**config.mk**
```make
export PLATFORM = ihp-sg13g2
export DESIGN_NAME = alu_acc
export DESIGN_NICKNAME = d
export VERILOG_FILES = /design/src/rtl/alu_acc.sv
export SDC_FILE = /design/constraint.sdc
export NUM_CORES = 1
export LEC_CHECK = 0
export BUFFER_PORTS_ARGS = -buffer_cell sg13g2_buf_2
export CAP_MARGIN = 20
export CORE_UTILIZATION = 65
export CTS_BUF_LIST = sg13g2_buf_2
export DETAILED_ROUTE_END_ITERATION = 16
export PLACE_DENSITY_LB_ADDON = 0.15
export SETUP_SLACK_MARGIN = 0.02
export SLEW_MARGIN = 10
export SYNTH_ARGS = -nofsm -noshare
export SYNTH_HDL_FRONTEND = slang
export SYNTH_SLANG_ARGS = --single-unit
```
**constraint.sdc**
```tcl
create_clock -name clk -period 4.8 [get_ports clk]
set_clock_uncertainty 0.1 [all_clocks]
set_input_delay 0.48 -clock clk [delete_from_list [all_inputs] [get_ports clk]]
set_output_delay 0.48 -clock clk [all_outputs]
set_load 0.01 [all_outputs]
```
**src/rtl/alu_acc.sv**
```systemverilog
// alu_acc: registered WIDTH-bit ALU with accumulator, handshake and sticky error.
// Optional feature macro: ALU_SAT_EN (saturate add/shl overflow instead of ERROR).
module alu_acc #(
    parameter int WIDTH = 16,
    parameter int CNT_W = 8
) (
    input  logic             clk,
    input  logic             rst_n,
    input  logic             in_valid,
    output logic             in_ready,
    input  logic [2:0]       op,
    input  logic             use_acc,
    input  logic [WIDTH-1:0] a,
    input  logic [WIDTH-1:0] b,
    input  logic             clr_err,
    output logic             out_valid,
    output logic [WIDTH-1:0] result,
    output logic             neg,
    output logic             sat,
    output logic             err,
    output logic [WIDTH-1:0] acc,
    output logic [CNT_W-1:0] op_cnt
);

    localparam logic [0:0] ST_RUN = 1'b0;
    localparam logic [0:0] ST_ERR = 1'b1;

    localparam logic [CNT_W-1:0] CNT_ONE = {{(CNT_W-1){1'b0}}, 1'b1};
    localparam logic [WIDTH-1:0] ONES    = {WIDTH{1'b1}};

    logic [0:0]       state;
    logic             accept;
    logic [WIDTH-1:0] opa;
    logic [WIDTH:0]   sum;
    logic [WIDTH-1:0] res_c;
    logic             neg_c;
    logic             ovf;

    assign in_ready = (state == ST_RUN);
    assign err      = (state == ST_ERR);
    assign accept   = in_valid && in_ready;
    assign opa      = use_acc ? acc : a;
    assign sum      = {1'b0, opa} + {1'b0, b};

    // Next result, sign flag and overflow for the presented op.
    always_comb begin
        res_c = '0;
        neg_c = 1'b0;
        ovf   = 1'b0;
        unique case (op)
            3'b000: begin
                res_c = sum[WIDTH-1:0];
                ovf   = sum[WIDTH];
            end
            3'b001: begin
                if (b > opa) begin
                    res_c = b - opa;
                    neg_c = 1'b1;
                end else begin
                    res_c = opa - b;
                end
            end
            3'b010: begin
                res_c = {opa[WIDTH-2:0], 1'b0};
                ovf   = opa[WIDTH-1];
            end
            3'b011: res_c = {1'b0, opa[WIDTH-1:1]};
            3'b100: res_c = opa & b;
            3'b101: res_c = opa | b;
            3'b110: res_c = opa ^ b;
            3'b111: res_c = ~opa;
        endcase
    end

`ifdef ALU_SAT_EN
    logic sat_q;
    assign sat = sat_q;

    // Saturation flag is registered alongside the result.
    always_ff @(posedge clk or negedge rst_n) begin
        if (!rst_n) begin
            sat_q <= 1'b0;
        end else if (accept) begin
            sat_q <= ovf;
        end
    end
`else
    assign sat = 1'b0;
`endif

    // Result, accumulator, counter and RUN/ERROR state update on accept.
    always_ff @(posedge clk or negedge rst_n) begin
        if (!rst_n) begin
            state     <= ST_RUN;
            out_valid <= 1'b0;
            result    <= '0;
            neg       <= 1'b0;
            acc       <= '0;
            op_cnt    <= '0;
        end else begin
            out_valid <= accept;
            if (accept) begin
                op_cnt <= op_cnt + CNT_ONE;
                if (!ovf) begin
                    result <= res_c;
                    neg    <= neg_c;
                    acc    <= res_c;
                end else begin
`ifdef ALU_SAT_EN
                    result <= ONES;
                    neg    <= 1'b0;
                    acc    <= ONES;
`else
                    result <= '0;
                    neg    <= 1'b0;
                    state  <= ST_ERR;
`endif
                end
            end else if (state == ST_ERR && clr_err) begin
                state <= ST_RUN;
            end
        end
    end

endmodule
```
**ihp-sg13g2_excerpts/config.mk**
```make
# Some lines of ihp-sg13g2/config.mk
# The design's config.mk overrides what is set with ?=.
export DONT_USE_CELLS += \
sg13g2_lgcp_1 \
sg13g2_sighold \
sg13g2_slgcp_1 \
sg13g2_dfrbp_2
export CORE_MARGIN ?= 17.5
export PLACE_DENSITY ?= 0.65
export MIN_ROUTING_LAYER    ?= Metal2
export MAX_ROUTING_LAYER    ?= Metal5
```
**ihp-sg13g2_excerpts/tech.lef**
```lef
# Some lines of ihp-sg13g2/lef/sg13g2_tech.lef
LAYER Metal1
  TYPE ROUTING ;
  DIRECTION HORIZONTAL ;
  PITCH 0.42 ;
  WIDTH 0.16 ;
END Metal1
LAYER Metal2
  TYPE ROUTING ;
  DIRECTION VERTICAL ;
  PITCH 0.48 ;
  WIDTH 0.20 ;
END Metal2
LAYER Metal3
  TYPE ROUTING ;
  DIRECTION HORIZONTAL ;
  PITCH 0.42 ;
  WIDTH 0.20 ;
END Metal3
LAYER Metal4
  TYPE ROUTING ;
  DIRECTION VERTICAL ;
  PITCH 0.48 ;
  WIDTH 0.20 ;
END Metal4
LAYER Metal5
  TYPE ROUTING ;
  DIRECTION HORIZONTAL ;
  PITCH 0.42 ;
  WIDTH 0.20 ;
END Metal5
# Some lines of ihp-sg13g2/lef/sg13g2_stdcell.lef
SITE CoreSite
  CLASS CORE ;
  SIZE 0.48 BY 3.78 ;
END CoreSite
```
**ihp-sg13g2_excerpts/setRC.tcl**
```tcl
# Some lines of ihp-sg13g2/setRC.tcl
# Resistance in kohm and capacitance in pF, per um of wire. Final timing uses extracted values instead.
set_layer_rc -layer Metal2 -resistance 2.53519E-03 -capacitance 1.69121E-04
set_layer_rc -layer Metal3 -resistance 1.54329E-03 -capacitance 1.82832E-04
set_layer_rc -layer Metal4 -resistance 6.31424E-04 -capacitance 1.66454E-04
set_layer_rc -layer Metal5 -resistance 6.84051E-04 -capacitance 8.57431E-05
set_wire_rc -signal -resistance 2.07259E-03 -capacitance 1.73072E-04
set_wire_rc -clock -resistance 2.48603E-03 -capacitance 1.44812E-04
```
**ihp-sg13g2_excerpts/cells.lib**
```liberty
/* Excerpt of the cell library that the flow read, with its values unchanged. Cells: for some kinds
   of gate, the type with the most instances after synthesis of run 1. Some cells of the worst setup
   path after layout of run 1 are included. Delay tables are given for some arcs of that path. The
   other tables are samples, cut to their first index points. Other cells, attributes and tables are
   omitted. */
/* ihp-sg13g2/lib/sg13g2_stdcell_typ_1p20V_25C.lib */
library (sg13g2_stdcell_typ_1p20V_25C) {
  delay_model : table_lookup;
  capacitive_load_unit (1,pf);
  leakage_power_unit : "1pW";
  time_unit : "1ns";
  voltage_unit : "1V";
  nom_temperature : 25;
  nom_voltage : 1.2;
  operating_conditions (sg13g2_stdcell_typ_1p20V_25C) {
    process : 1;
    temperature : 25;
    voltage : 1.2;
  }
  power_lut_template (POWER_7x7ds1) {
    variable_1 : input_transition_time;
    variable_2 : total_output_net_capacitance;
  }
  lu_table_template (TIMING_DELAY_7x7ds1) {
    variable_1 : input_net_transition;
    variable_2 : total_output_net_capacitance;
  }
  cell (sg13g2_a21oi_1) {
    area : 9.072;
    cell_leakage_power : 114.477;
    pin (Y) {
      direction : "output";
      function : "!((A1*A2)+B1)";
    }
    pin (A1) {
      direction : "input";
      capacitance : 0.00301392;
    }
    pin (A2) {
      direction : "input";
      capacitance : 0.00304949;
    }
    pin (B1) {
      direction : "input";
      capacitance : 0.00287829;
    }
  }
  cell (sg13g2_buf_2) {
    area : 9.072;
    pin (X) {
      direction : "output";
      function : "A";
      timing () {
        related_pin : "A";
        timing_sense : positive_unate;
        timing_type : combinational;
        cell_rise (TIMING_DELAY_7x7ds1) {
          index_1 ("0.0186, 0.0966, 0.174, 0.3294, 0.6408, 1.263, 2.5074");
          index_2 ("0.001, 0.0468, 0.078, 0.1296, 0.216, 0.36, 0.6");
          values ( \
            "0.0560683, 0.126202, 0.169967, 0.241918, 0.362315, 0.562233, 0.895548", \
            "0.0935084, 0.164723, 0.20844, 0.280341, 0.400506, 0.601202, 0.934418", \
            "0.117733, 0.190429, 0.234213, 0.306203, 0.42641, 0.626761, 0.960431", \
            "0.152792, 0.229717, 0.272788, 0.344359, 0.46425, 0.664215, 0.997503", \
            "0.200937, 0.287749, 0.330368, 0.401223, 0.520785, 0.719891, 1.05289", \
            "0.26609, 0.368462, 0.411913, 0.48229, 0.601108, 0.800279, 1.13212", \
            "0.354724, 0.48041, 0.528316, 0.600564, 0.719995, 0.917843, 1.24889" \
          );
        }
      }
    }
    pin (A) {
      direction : "input";
      capacitance : 0.00261926;
    }
  }
  cell (sg13g2_nand2_1) {
    area : 7.2576;
    cell_leakage_power : 81.2456;
    pin (Y) {
      direction : "output";
      function : "!(A*B)";
    }
    pin (A) {
      direction : "input";
      capacitance : 0.00288593;
    }
    pin (B) {
      direction : "input";
      capacitance : 0.00297812;
    }
  }
  cell (sg13g2_nor3_2) {
    area : 16.3296;
    pin (Y) {
      direction : "output";
      function : "!(A+B+C)";
      timing () {
        related_pin : "B";
        timing_sense : negative_unate;
        timing_type : combinational;
        cell_rise (TIMING_DELAY_7x7ds1) {
          index_1 ("0.0186, 0.0966, 0.174, 0.3294, 0.6408, 1.263, 2.5074");
          index_2 ("0.001, 0.0468, 0.078, 0.1296, 0.216, 0.36, 0.6");
          values ( \
            "0.0646975, 0.269395, 0.406645, 0.633352, 1.01275, 1.64505, 2.69874", \
            "0.0892436, 0.298488, 0.43628, 0.663492, 1.04352, 1.67575, 2.72967", \
            "0.103805, 0.324675, 0.46273, 0.689967, 1.07028, 1.70316, 2.75697", \
            "0.121817, 0.374676, 0.516109, 0.744561, 1.12484, 1.75806, 2.81241", \
            "0.144463, 0.459076, 0.61494, 0.853322, 1.23753, 1.87139, 2.92623", \
            "0.178861, 0.584793, 0.771326, 1.04058, 1.44919, 2.09473, 3.1501", \
            "0.233236, 0.762208, 1.00207, 1.33103, 1.8054, 2.50736, 3.5984" \
          );
        }
      }
    }
    pin (A) {
      direction : "input";
      capacitance : 0.00575969;
    }
    pin (B) {
      direction : "input";
      capacitance : 0.0057518;
    }
    pin (C) {
      direction : "input";
      capacitance : 0.00557185;
    }
  }
  cell (sg13g2_o21ai_1) {
    area : 9.072;
    cell_leakage_power : 126.64;
    pin (Y) {
      direction : "output";
      function : "!((A1+A2)*B1)";
      internal_power () {
        related_pin : "B1";
        rise_power (POWER_7x7ds1) {
          index_1 ("0.0186, 0.0966, 0.174");
          index_2 ("0.001, 0.0234, 0.039");
          values ( \
            "0.00172614, 0.00224959, 0.00224182", \
            "0.00156982, 0.00200902, 0.00204874", \
            "0.00172095, 0.00186158, 0.00200056" \
          );
        }
      }
    }
    pin (A1) {
      direction : "input";
      capacitance : 0.00337155;
    }
    pin (A2) {
      direction : "input";
      capacitance : 0.0033406;
    }
    pin (B1) {
      direction : "input";
      capacitance : 0.00320963;
    }
  }
}
```
---- After elaboration in Yosys (flattened, before gate mapping) ----
Index checks and enable logic that the tools add are counted.
Widths: inputs -> output; s select.
cells by class
  add/subtract/negate cells ............... 4
  magnitude comparators ................... 1
  eq/ne operators ......................... 8
  mux-type cells .......................... 11
  bitwise gates (word level) .............. 6
  reductions and logical operators ........ 6
operators by type and width
  kind                 count
  $pmux 16 s8          1
  $mux 16              3
  $sub 16x16->16       2
  $add 16x16->17       1
  $and 16x16->16       1
  $gt 16x16->1         1
  $not 16->16          1
  $or 16x16->16        1
  $xor 16x16->16       1
  $eq 3x3->1 const B   4
  $add 8x1->8 const B  1
  $eq 3x2->1 const B   2
  $mux 1               6
  $reduce_and 2->1     2
  $eq 3x1->1 const B   1
  $logic_not 3->1      1
  $logic_and 1x1->1    2
  $ne 2x1->1 const B   1
  $not 1->1            2
  $pmux 1 s2           1
  $reduce_bool 2->1    1
storage, ports and cells
  register bits ........................... 43
  output and inout bits ................... 45
  logic and storage cells ................. 42

---- Longest topological paths before layout ----
Gate-level depths: netlist of run 1.
  depth in word-level cells ............... 5
  mapped depth ............................ 18
  gate-level depth less buffers ........... 12

---- Worst setup path after synthesis of run 1 ----
OpenSTA, ideal clock, no wires.
  path type ............................... input-to-reg
  start point ............................. input port use_acc
  end point ............................... register result[6]
  setup time .............................. 0.126 ns
  arrival ................................. 2.446 ns
  required time ........................... 4.574 ns
  slack ................................... 2.128 ns
  stages .................................. 17
  buffers on the path ..................... 5
  cells stage by stage .................... buf_8 -> mux2_1 -> buf_4 -> xnor2_1 -> and2_1 -> buf_4 -> nand3_1 -> nor3_2 -> a21oi_2 -> nand3_1 -> buf_4 -> a21o_1 -> buf_4 -> mux2_1 -> xor2_1 -> a221oi_1 -> o21ai_1
on the way
  cells in the longest elaborated chain, start to end .. 5
  elaborated cells on any way between the ends .. 13
RTL lines
  element                                       line  text
  start, declared                               12    input logic use_acc,
  $mux 16 (*)                                   42    assign opa = use_acc ? acc : a;
  $sub 16x16->16, or another cell as far along  60    res_c = opa - b;
  $mux 16                                       56    if (b > opa) begin
  $pmux 16 s8                                   50    unique case (op)
  $mux 16 (*)                                   104   if (!ovf) begin
  end signal, assigned                          105   result <= res_c;
  end, declared                                 17    output logic [WIDTH-1:0] result,
Every way passes the cells marked *; elsewhere a longest branch is shown, timed or not.
A chain may end at the register's enable or synchronous reset.

---- Worst setup path in the final report of run 1 ----
Same ends and word-level chain as after synthesis.

---- Cells and area after synthesis of run 1, for the excerpt's cell types ----
cells by type
  cell type                      count  area (um^2)
  o21ai_1                        115    1043.3
  nand2_1                        110    798.3
  a21oi_1                        69     626.0
  buf_2                          14     127.0
  nor3_2                         2      32.7
  types not in the excerpt (32)  503    7060.7
  total                          813    9687.9

---- Slew, load and delay along the final worst setup path of run 1 ----
Loads are pin plus wire capacitance. Wire resistance can move a delay away from a plain table lookup.
start of the path
  path type ............................... input-to-reg
  input arrival ........................... 0.4800 ns
arc by arc
  cell type  arc    transitions  input wire delay (ns)  input transition (ns)  load capacitance (pF)  cell delay (ns)
  buf_2      A->X   rise->rise   0.0000                 0.0001                 0.0142                 0.0672
  buf_1      A->X   rise->rise   0.0000                 0.0385                 0.0346                 0.1551
  buf_1      A->X   rise->rise   0.0004                 0.1466                 0.0477                 0.2306
  buf_1      A->X   rise->rise   0.0010                 0.1994                 0.0369                 0.2133
  buf_1      A->X   rise->rise   0.0006                 0.1562                 0.0431                 0.2204
  nor2b_2    A->Y   rise->fall   0.0005                 0.1808                 0.0111                 0.0740
  a21oi_2    B1->Y  fall->rise   0.0002                 0.0510                 0.0214                 0.1136
  xnor2_1    B->Y   rise->rise   0.0002                 0.1155                 0.0352                 0.2929
  nand3_1    C->Y   rise->fall   0.0003                 0.3111                 0.0188                 0.2551
  nor3_2     B->Y   fall->rise   0.0002                 0.2097                 0.0114                 0.1596
  a21oi_2    A2->Y  rise->fall   0.0002                 0.1221                 0.0360                 0.1593
  nand3_1    B->Y   fall->rise   0.0006                 0.1920                 0.0270                 0.1893
  a21o_1     A1->X  rise->rise   0.0001                 0.1519                 0.0395                 0.2516
  mux2_1     S->X   rise->fall   0.0005                 0.1679                 0.0067                 0.2082
  xor2_1     B->X   fall->fall   0.0001                 0.0473                 0.0048                 0.1029
  a221oi_1   A2->Y  fall->rise   0.0000                 0.0848                 0.0162                 0.2807
  o21ai_1    A2->Y  rise->fall   0.0003                 0.2627                 0.0025                 0.0934
end of the path
  arrival ................................. 3.5525 ns
  required time ........................... 4.8387 ns
  slack ................................... 1.2862 ns

==> results of run 1 <==
==> metrics by stage <==
step           worst slack (ns)  total power, µW  hold slack (ns)
4_1_cts                    1.38             1680            0.195
3_3_place_gp               1.22             1530            0.171
2_1_floorplan              2.13             1310            0.186
6_report                   1.29             1690            0.194
3_5_place_dp               1.11             1560            0.175
5_1_grt                    1.12             1800            0.211
==> routing by layer <==
layer | up-vias | track usage | part of all wire
Metal5 | - | 0 | 0.0045
Metal4 | 17 | 0.00831 | 0.086
Metal3 | 370 | 0.212 | 0.46
Metal2 | 2840 | 0.325 | 0.45
Metal1 | 3034 | - | -
==> sequential cells by signal (all words and copies together) (netlist names) <==
signal	flops
acc	16
result	16
op_cnt	8
err	1
neg	1
out_valid	1
==> critical path: stages <==
cell and delay, ns:
buf_2 0.07, buf_1 0.16, buf_1 0.23, buf_1 0.21, buf_1 0.22, nor2b_2 0.07
a21oi_2 0.11, xnor2_1 0.29, nand3_1 0.26, nor3_2 0.16, a21oi_2 0.16, nand3_1 0.19
a21o_1 0.25, mux2_1 0.21, xor2_1 0.10, a221oi_1 0.28, o21ai_1 0.09
==> layout make-up <==
type,instances,area (µm²)
Fill cell,765,3950
Timing Repair Buffer,151,1250
Sequential cell,43,2110
Tie cell,1,7.26
Clock inverter,5,27.2
Multi-Input combinational cell,658,6640
Clock buffer,9,81.6
Inverter,31,169
==> logic make-up (layout without fill, tap and decap cells) <==
group                     Yosys count  after routing  share of synthesized area
DFF                                43             43                      0.217
xor gates and xnor gates           42             42                     0.0629
muxes                              29             29                     0.0545
and+or+nand+nor                   311            311                      0.275
buffers and inverters             111            196                     0.0963
other                               1              1                   0.000749
AOI/OAI and AO/OA                 276            276                      0.293
==> Yosys cell counts (all sizes together) <==
cell / number
nand2: 110
tielo: 1
and3: 8
a22oi: 26
and4: 5
nor3: 15
nand3b: 3
a21o: 41
a221oi: 20
dfrbpq: 43
buf: 80
nand3: 25
a21oi: 74
nor4: 7
mux2: 29
and2: 21
xnor2: 30
nor2: 64
inv: 31
or4: 3
or3: 6
nor2b: 17
nand2b: 8
or2: 10
nand4: 9
o21ai: 115
xor2: 12
==> power by group through the flow <==
stage | clock network, µW | logic [µW] | registers (µW)
floorplan | 0 | 589 | 718
global placement | 0 | 822 | 711
detailed placement | 0 | 844 | 716
CTS | 124 | 847 | 707
global route | 139 | 941 | 718
finish | 123 | 861 | 706
==> final timing paths <==
| check | from | end | slack, ns |
|---|---|---|---|
| max | use_acc | result[6]$_DFFE_PN0P_ | 1.29 |
| min | result[1]$_DFFE_PN0P_ | result[1]$_DFFE_PN0P_ | 0.19 |
| max reg2reg | acc[2]$_DFFE_PN0P_ | result[6]$_DFFE_PN0P_ | 1.78 |
| min reg2reg | result[1]$_DFFE_PN0P_ | result[1]$_DFFE_PN0P_ | 0.19 |
| max in group asynchronous | rst_n | acc[7]$_DFFE_PN0P_ | 3.32 |
| min in group asynchronous | rst_n | result[12]$_DFFE_PN0P_ | 0.33 |
==> qor.txt, run 1 <==
Status -> finished clean
Critical path class -> input pin to flop
Initial DRC count -> 546
Max-fanout violation count -> 0
Root Driver -> buf_2
Setup TNS -> 0 ns
Remaining antenna violation count -> 0
Worst-skew pair later-pin latency -> 0.26 ns
Tapcells -> 0
CTS Hold Bufs -> 0
Initial Utilization -> 0.681
Final Hold Viols -> 0
Hold Crit Depth -> 2
Share of the synthesized area in the top cell type -> 0.217
Post-CTS sizing -> 0
Crit Path Max Fanout -> 8
Routed len/inst -> 26.9 µm
Share of cells above drive strength 1 -> 0.115
Startpoint Class -> input pin
Post-Synthesis Cell Area -> 0.00969 mm²
Syn_nets -> 853
Routability cong. -> 0.599
PortBufs -> 83
Largest net degree at the start of global routing -> 9
Vias post-DR -> 6261
Top cells by area, synth -> dfrbpq_1 22%, o21ai_1 11%, nand2_1 8.2%
First-pass GRT wire length -> 38.1 mm
Clock share of power -> 0.073
CTS Buffer Depth -> 2
Final Critical Period -> 3.51 ns
Register area share after synthesis -> 0.217
Row count -> 31
CP Capture Type -> flop
Drt total wl -> 24.2 mm
Pwr Density -> 164 mW/mm²
GRT Total Usage -> 0.133
Worst R2R Path Depth -> 14
Seq cells post-synth -> 43
Die area -> 0.0247 mm²
Post-layout util -> 0.722
Comb pwr share -> 0.510
Final worst path period share -> 0.732
Vias/cell -> 6.97
ANT cells -> 0
Switching part of the total -> 0.391
Clock sink count -> 43
Mapped Cells -> 813
Pleak -> 0.287 µW
Synthesized area per cell -> 11.9 µm²
Seq pwr share -> 0.418
Die Wd -> 157 µm
Max Slew Vio Count -> 0
Post-synthesis cell type count -> 37
Arrival time worst endpoint -> 3.55 ns
Remaining global-route overflow -> 0
Layout Nets -> 935
Most common cell after layout, fill and taps aside -> o21ai_1
CTS clk-pin slew, worst paths -> 0.07 ns
Core area -> 0.0142 mm²
Metal2 wire length -> 10.9 mm
Vias in the first global route -> 5808
Finish-stage setup viols -> 0
Worst Max-Slew Pin Slew -> 0.439 ns
Final Non-Filler Cells -> 898
NetSw -> 660 µW
Routed length on Metal4 -> 2.09 mm
FMAX -> 0.285 GHz
Design Area, Final -> 0.0103 mm²
Initial antenna violation count -> 0
CTS tree -> done
I/O pin count -> 85
Max_slew headroom -> 0.825
Routed wl Metal3 -> 11.1 mm
Post-detail-place hpwl -> 20.0 mm
Biggest area consumer among synthesized cells -> dfrbpq_1
Maximum VDD drop -> 3.92 mV
Int Pwr -> 1030 µW
RSZ-0062 raised after global routing -> false
Max H-tree Level -> 3
CP required -> 4.84 ns
Commonest cells after routing, fill and taps aside -> 115 x o21ai_1, 110 x nand2_1, 92 x buf_2, 69 x a21oi_1, 68 x buf_1
Hold Path Class -> flop to flop
Die Ht -> 157 µm
Area Overhead vs Synth -> 6.10%
Warnings, synthesis -> 1
Setup bufs post-CTS -> 0
Dpl cells -> 884
CTS Buf Count -> 9
TritonRoute pass-1 iters -> 5
Area post-placement -> 0.0102 mm²
DRC -> 0
Max cap viols -> 0
Power figures use the tool's default switching activity.
==> inputs of run 2 (changes only) <==
- CORE_UTILIZATION: 65 -> 56
- clock period: 4.8 -> 3.08 ns (I/O delays scaled with it)
==> run 2 against run 1 <==
  * Clock power rose by 49%
  * Largest power group unchanged
  * Wire length rose by 4.6%
  * Register-to-register slack got worse by 1.5 ns
  * Sequential cell count did not move
  * Critical path type unchanged
  * Global-route usage fell by 1.1 points
  * Worst hold slack got worse by 0.10 ns
  * Worst setup slack got worse by 1.0 ns
  * Highest routed layer unchanged
  * Largest cell class unchanged
  * Final cell count rose by 2.0%
  * Via count rose by 0.54%
==> qor.txt, run 2 (synthesis results as in run 1) <==
Status -> finished clean
Clock sink count -> 43
Initial DRC count -> 522
Max H-tree Level -> 3
Vias in the first global route -> 6037
Worst Max-Slew Pin Slew -> 0.590 ns
Overall power -> 2670 µW
Share of cells above drive strength 1 -> 0.118
CP required -> 3.10 ns
Final Hold Viols -> 0
Worst r2r src -> acc[0]$_DFFE_PN0P_
Top flop regs -> acc: 16 flops, result: 16 flops, op_cnt: 8 flops
CTS Hold Bufs -> 0
Vias post-DR -> 6295
Pleak -> 0.438 µW
Row count -> 34
DRC -> 0
RSZ-0062 raised after global routing -> false
GRT busiest layer -> Metal2
PortBufs -> 83
Cell Chain, Critical Path -> buf_2 -> buf_1 -> mux2_1 -> a22oi_1 -> a21o_1 -> a21oi_1 -> a221oi_1 -> a21oi_2 -> a21oi_1 -> a22oi_1 -> nand2_1 -> xor2_1 -> a221oi_1 -> o21ai_1
Hold Crit Depth -> 2
Startpoint Class -> input pin
Metal4 usage -> 0.00327
Post-CTS sizing -> 0
Vias/cell -> 6.87
Largest net degree at the start of global routing -> 9
Max-fanout violation count -> 0
Reg-to-reg endpoint -> result[8]$_DFFE_PN0P_
Routability cong. -> 0.541
Worst path max stage delay -> 0.36 ns
Worst Hold Slack -> 0.0926 ns
CP Capture Type -> flop
Max_slew headroom -> 0.765
Final Critical Period -> 2.84 ns
Most common cell after layout, fill and taps aside -> o21ai_1
I/O pin count -> 85
Maximum VDD drop -> 3.89 mV
Die Ht -> 167 µm
Multi-input gate area -> 0.00664 mm²
Post-detail-place hpwl -> 20.8 mm
Pwr Density -> 256 mW/mm²
Drt total wl -> 25.3 mm
Root Driver -> buf_2
Die area -> 0.0277 mm²
Fill cell count -> 996
ANT cells -> 0
First-pass GRT wire length -> 40.1 mm
FMAX -> 0.352 GHz
R2R setup slack -> 0.33 ns
WHS Endpoint -> err$_DFFE_PN0P_
Worst R2R Path Depth -> 13
Remaining global-route overflow -> 0
Commonest cells after routing, fill and taps aside -> 115 x o21ai_1, 110 x nand2_1, 97 x buf_2, 81 x buf_1, 69 x a21oi_1
Max cap viols -> 0
Worst Path Buf+Inv -> 2
Area Overhead vs Synth -> 7.55%
Finish-stage setup viols -> 0
CTS Buf Count -> 9
Initial Utilization -> 0.575
Min-delay src -> clr_err
Die Wd -> 167 µm
Tapcells -> 0
Setup bufs post-CTS -> 0
TritonRoute pass-1 iters -> 5
Worst-skew pair later-pin latency -> 0.24 ns
Remaining antenna violation count -> 0
CTS Buffer Depth -> 2
Critical path class -> input pin to flop
CTS clk-pin slew, worst paths -> 0.06 ns
Final worst path period share -> 0.922
Routed len/inst -> 27.6 µm
Area occupied by registers -> 0.00211 mm²
GRT Metal3 Usage -> 0.200
GRT Total Usage -> 0.122
Largest delay contributor family on the critical path -> compound AO/OA/AOI/OAI gates
CTS tree -> done
CP max-delay cell -> a221oi_1
Routing usage on Metal2 -> 0.295
Core area -> 0.0168 mm²
Crit Path Max Fanout -> 8
Worst setup path start -> use_acc
Initial antenna violation count -> 0
Layout Nets -> 953
Max Slew Vio Count -> 0
Setup TNS -> 0 ns
Hold Path Class -> input pin to flop
Arrival time worst endpoint -> 2.86 ns
[run 2: cell types whose count changed in the layout (fill, tap and decap cells not counted)]
cell	before	now
buf_1	68	81
buf_2	92	97
[run 2: final cells by class]
cell class / count / share of cell area
clock buffers: 9 / 0.00784
flip-flops and latches: 43 / 0.202
repair buffers: 169 / 0.133
multi-input cells: 658 / 0.637
clock inverters: 5 / 0.00261
inverters: 31 / 0.0162
tie cells: 1 / 0.000697
[run 2: worst max-delay path by stage]
stage                                   endpoint  depth (start not counted)
after floorplan            result[6]$_DFFE_PN0P_                         17
after global placement    result[11]$_DFFE_PN0P_                         15
after detailed placement     acc[11]$_DFFE_PN0P_                         15
after CTS                    acc[11]$_DFFE_PN0P_                         15
after global routing          acc[6]$_DFFE_PN0P_                         14
final                      result[8]$_DFFE_PN0P_                         14
[run 2: metrics by stage]
step | instances | setup WS, ns | cell area, µm² | util
finish | 916 | 0.241 | 10400 | 0.619
detailed placement | 902 | 0.0610 | 10300 | 0.612
global placement | 902 | 0.110 | 10300 | 0.612
CTS | 916 | 0.314 | 10400 | 0.619
floorplan | 813 | 0.580 | 9690 | -
global route | 916 | 0.0554 | 10400 | 0.619
[run 2: routing by layer]
layer | vias to the layer above | wire, µm
Metal5 | - | 66
Metal4 | 10 | 1650
Metal3 | 300 | 12200
Metal2 | 2925 | 11400
Metal1 | 3060 | -
[run 2: power breakdown]
part           total (µW)  switching [µW]  internal [µW]
Combinational        1380             815            563
Clock                 183             120           62.8
Sequential           1110             114            995
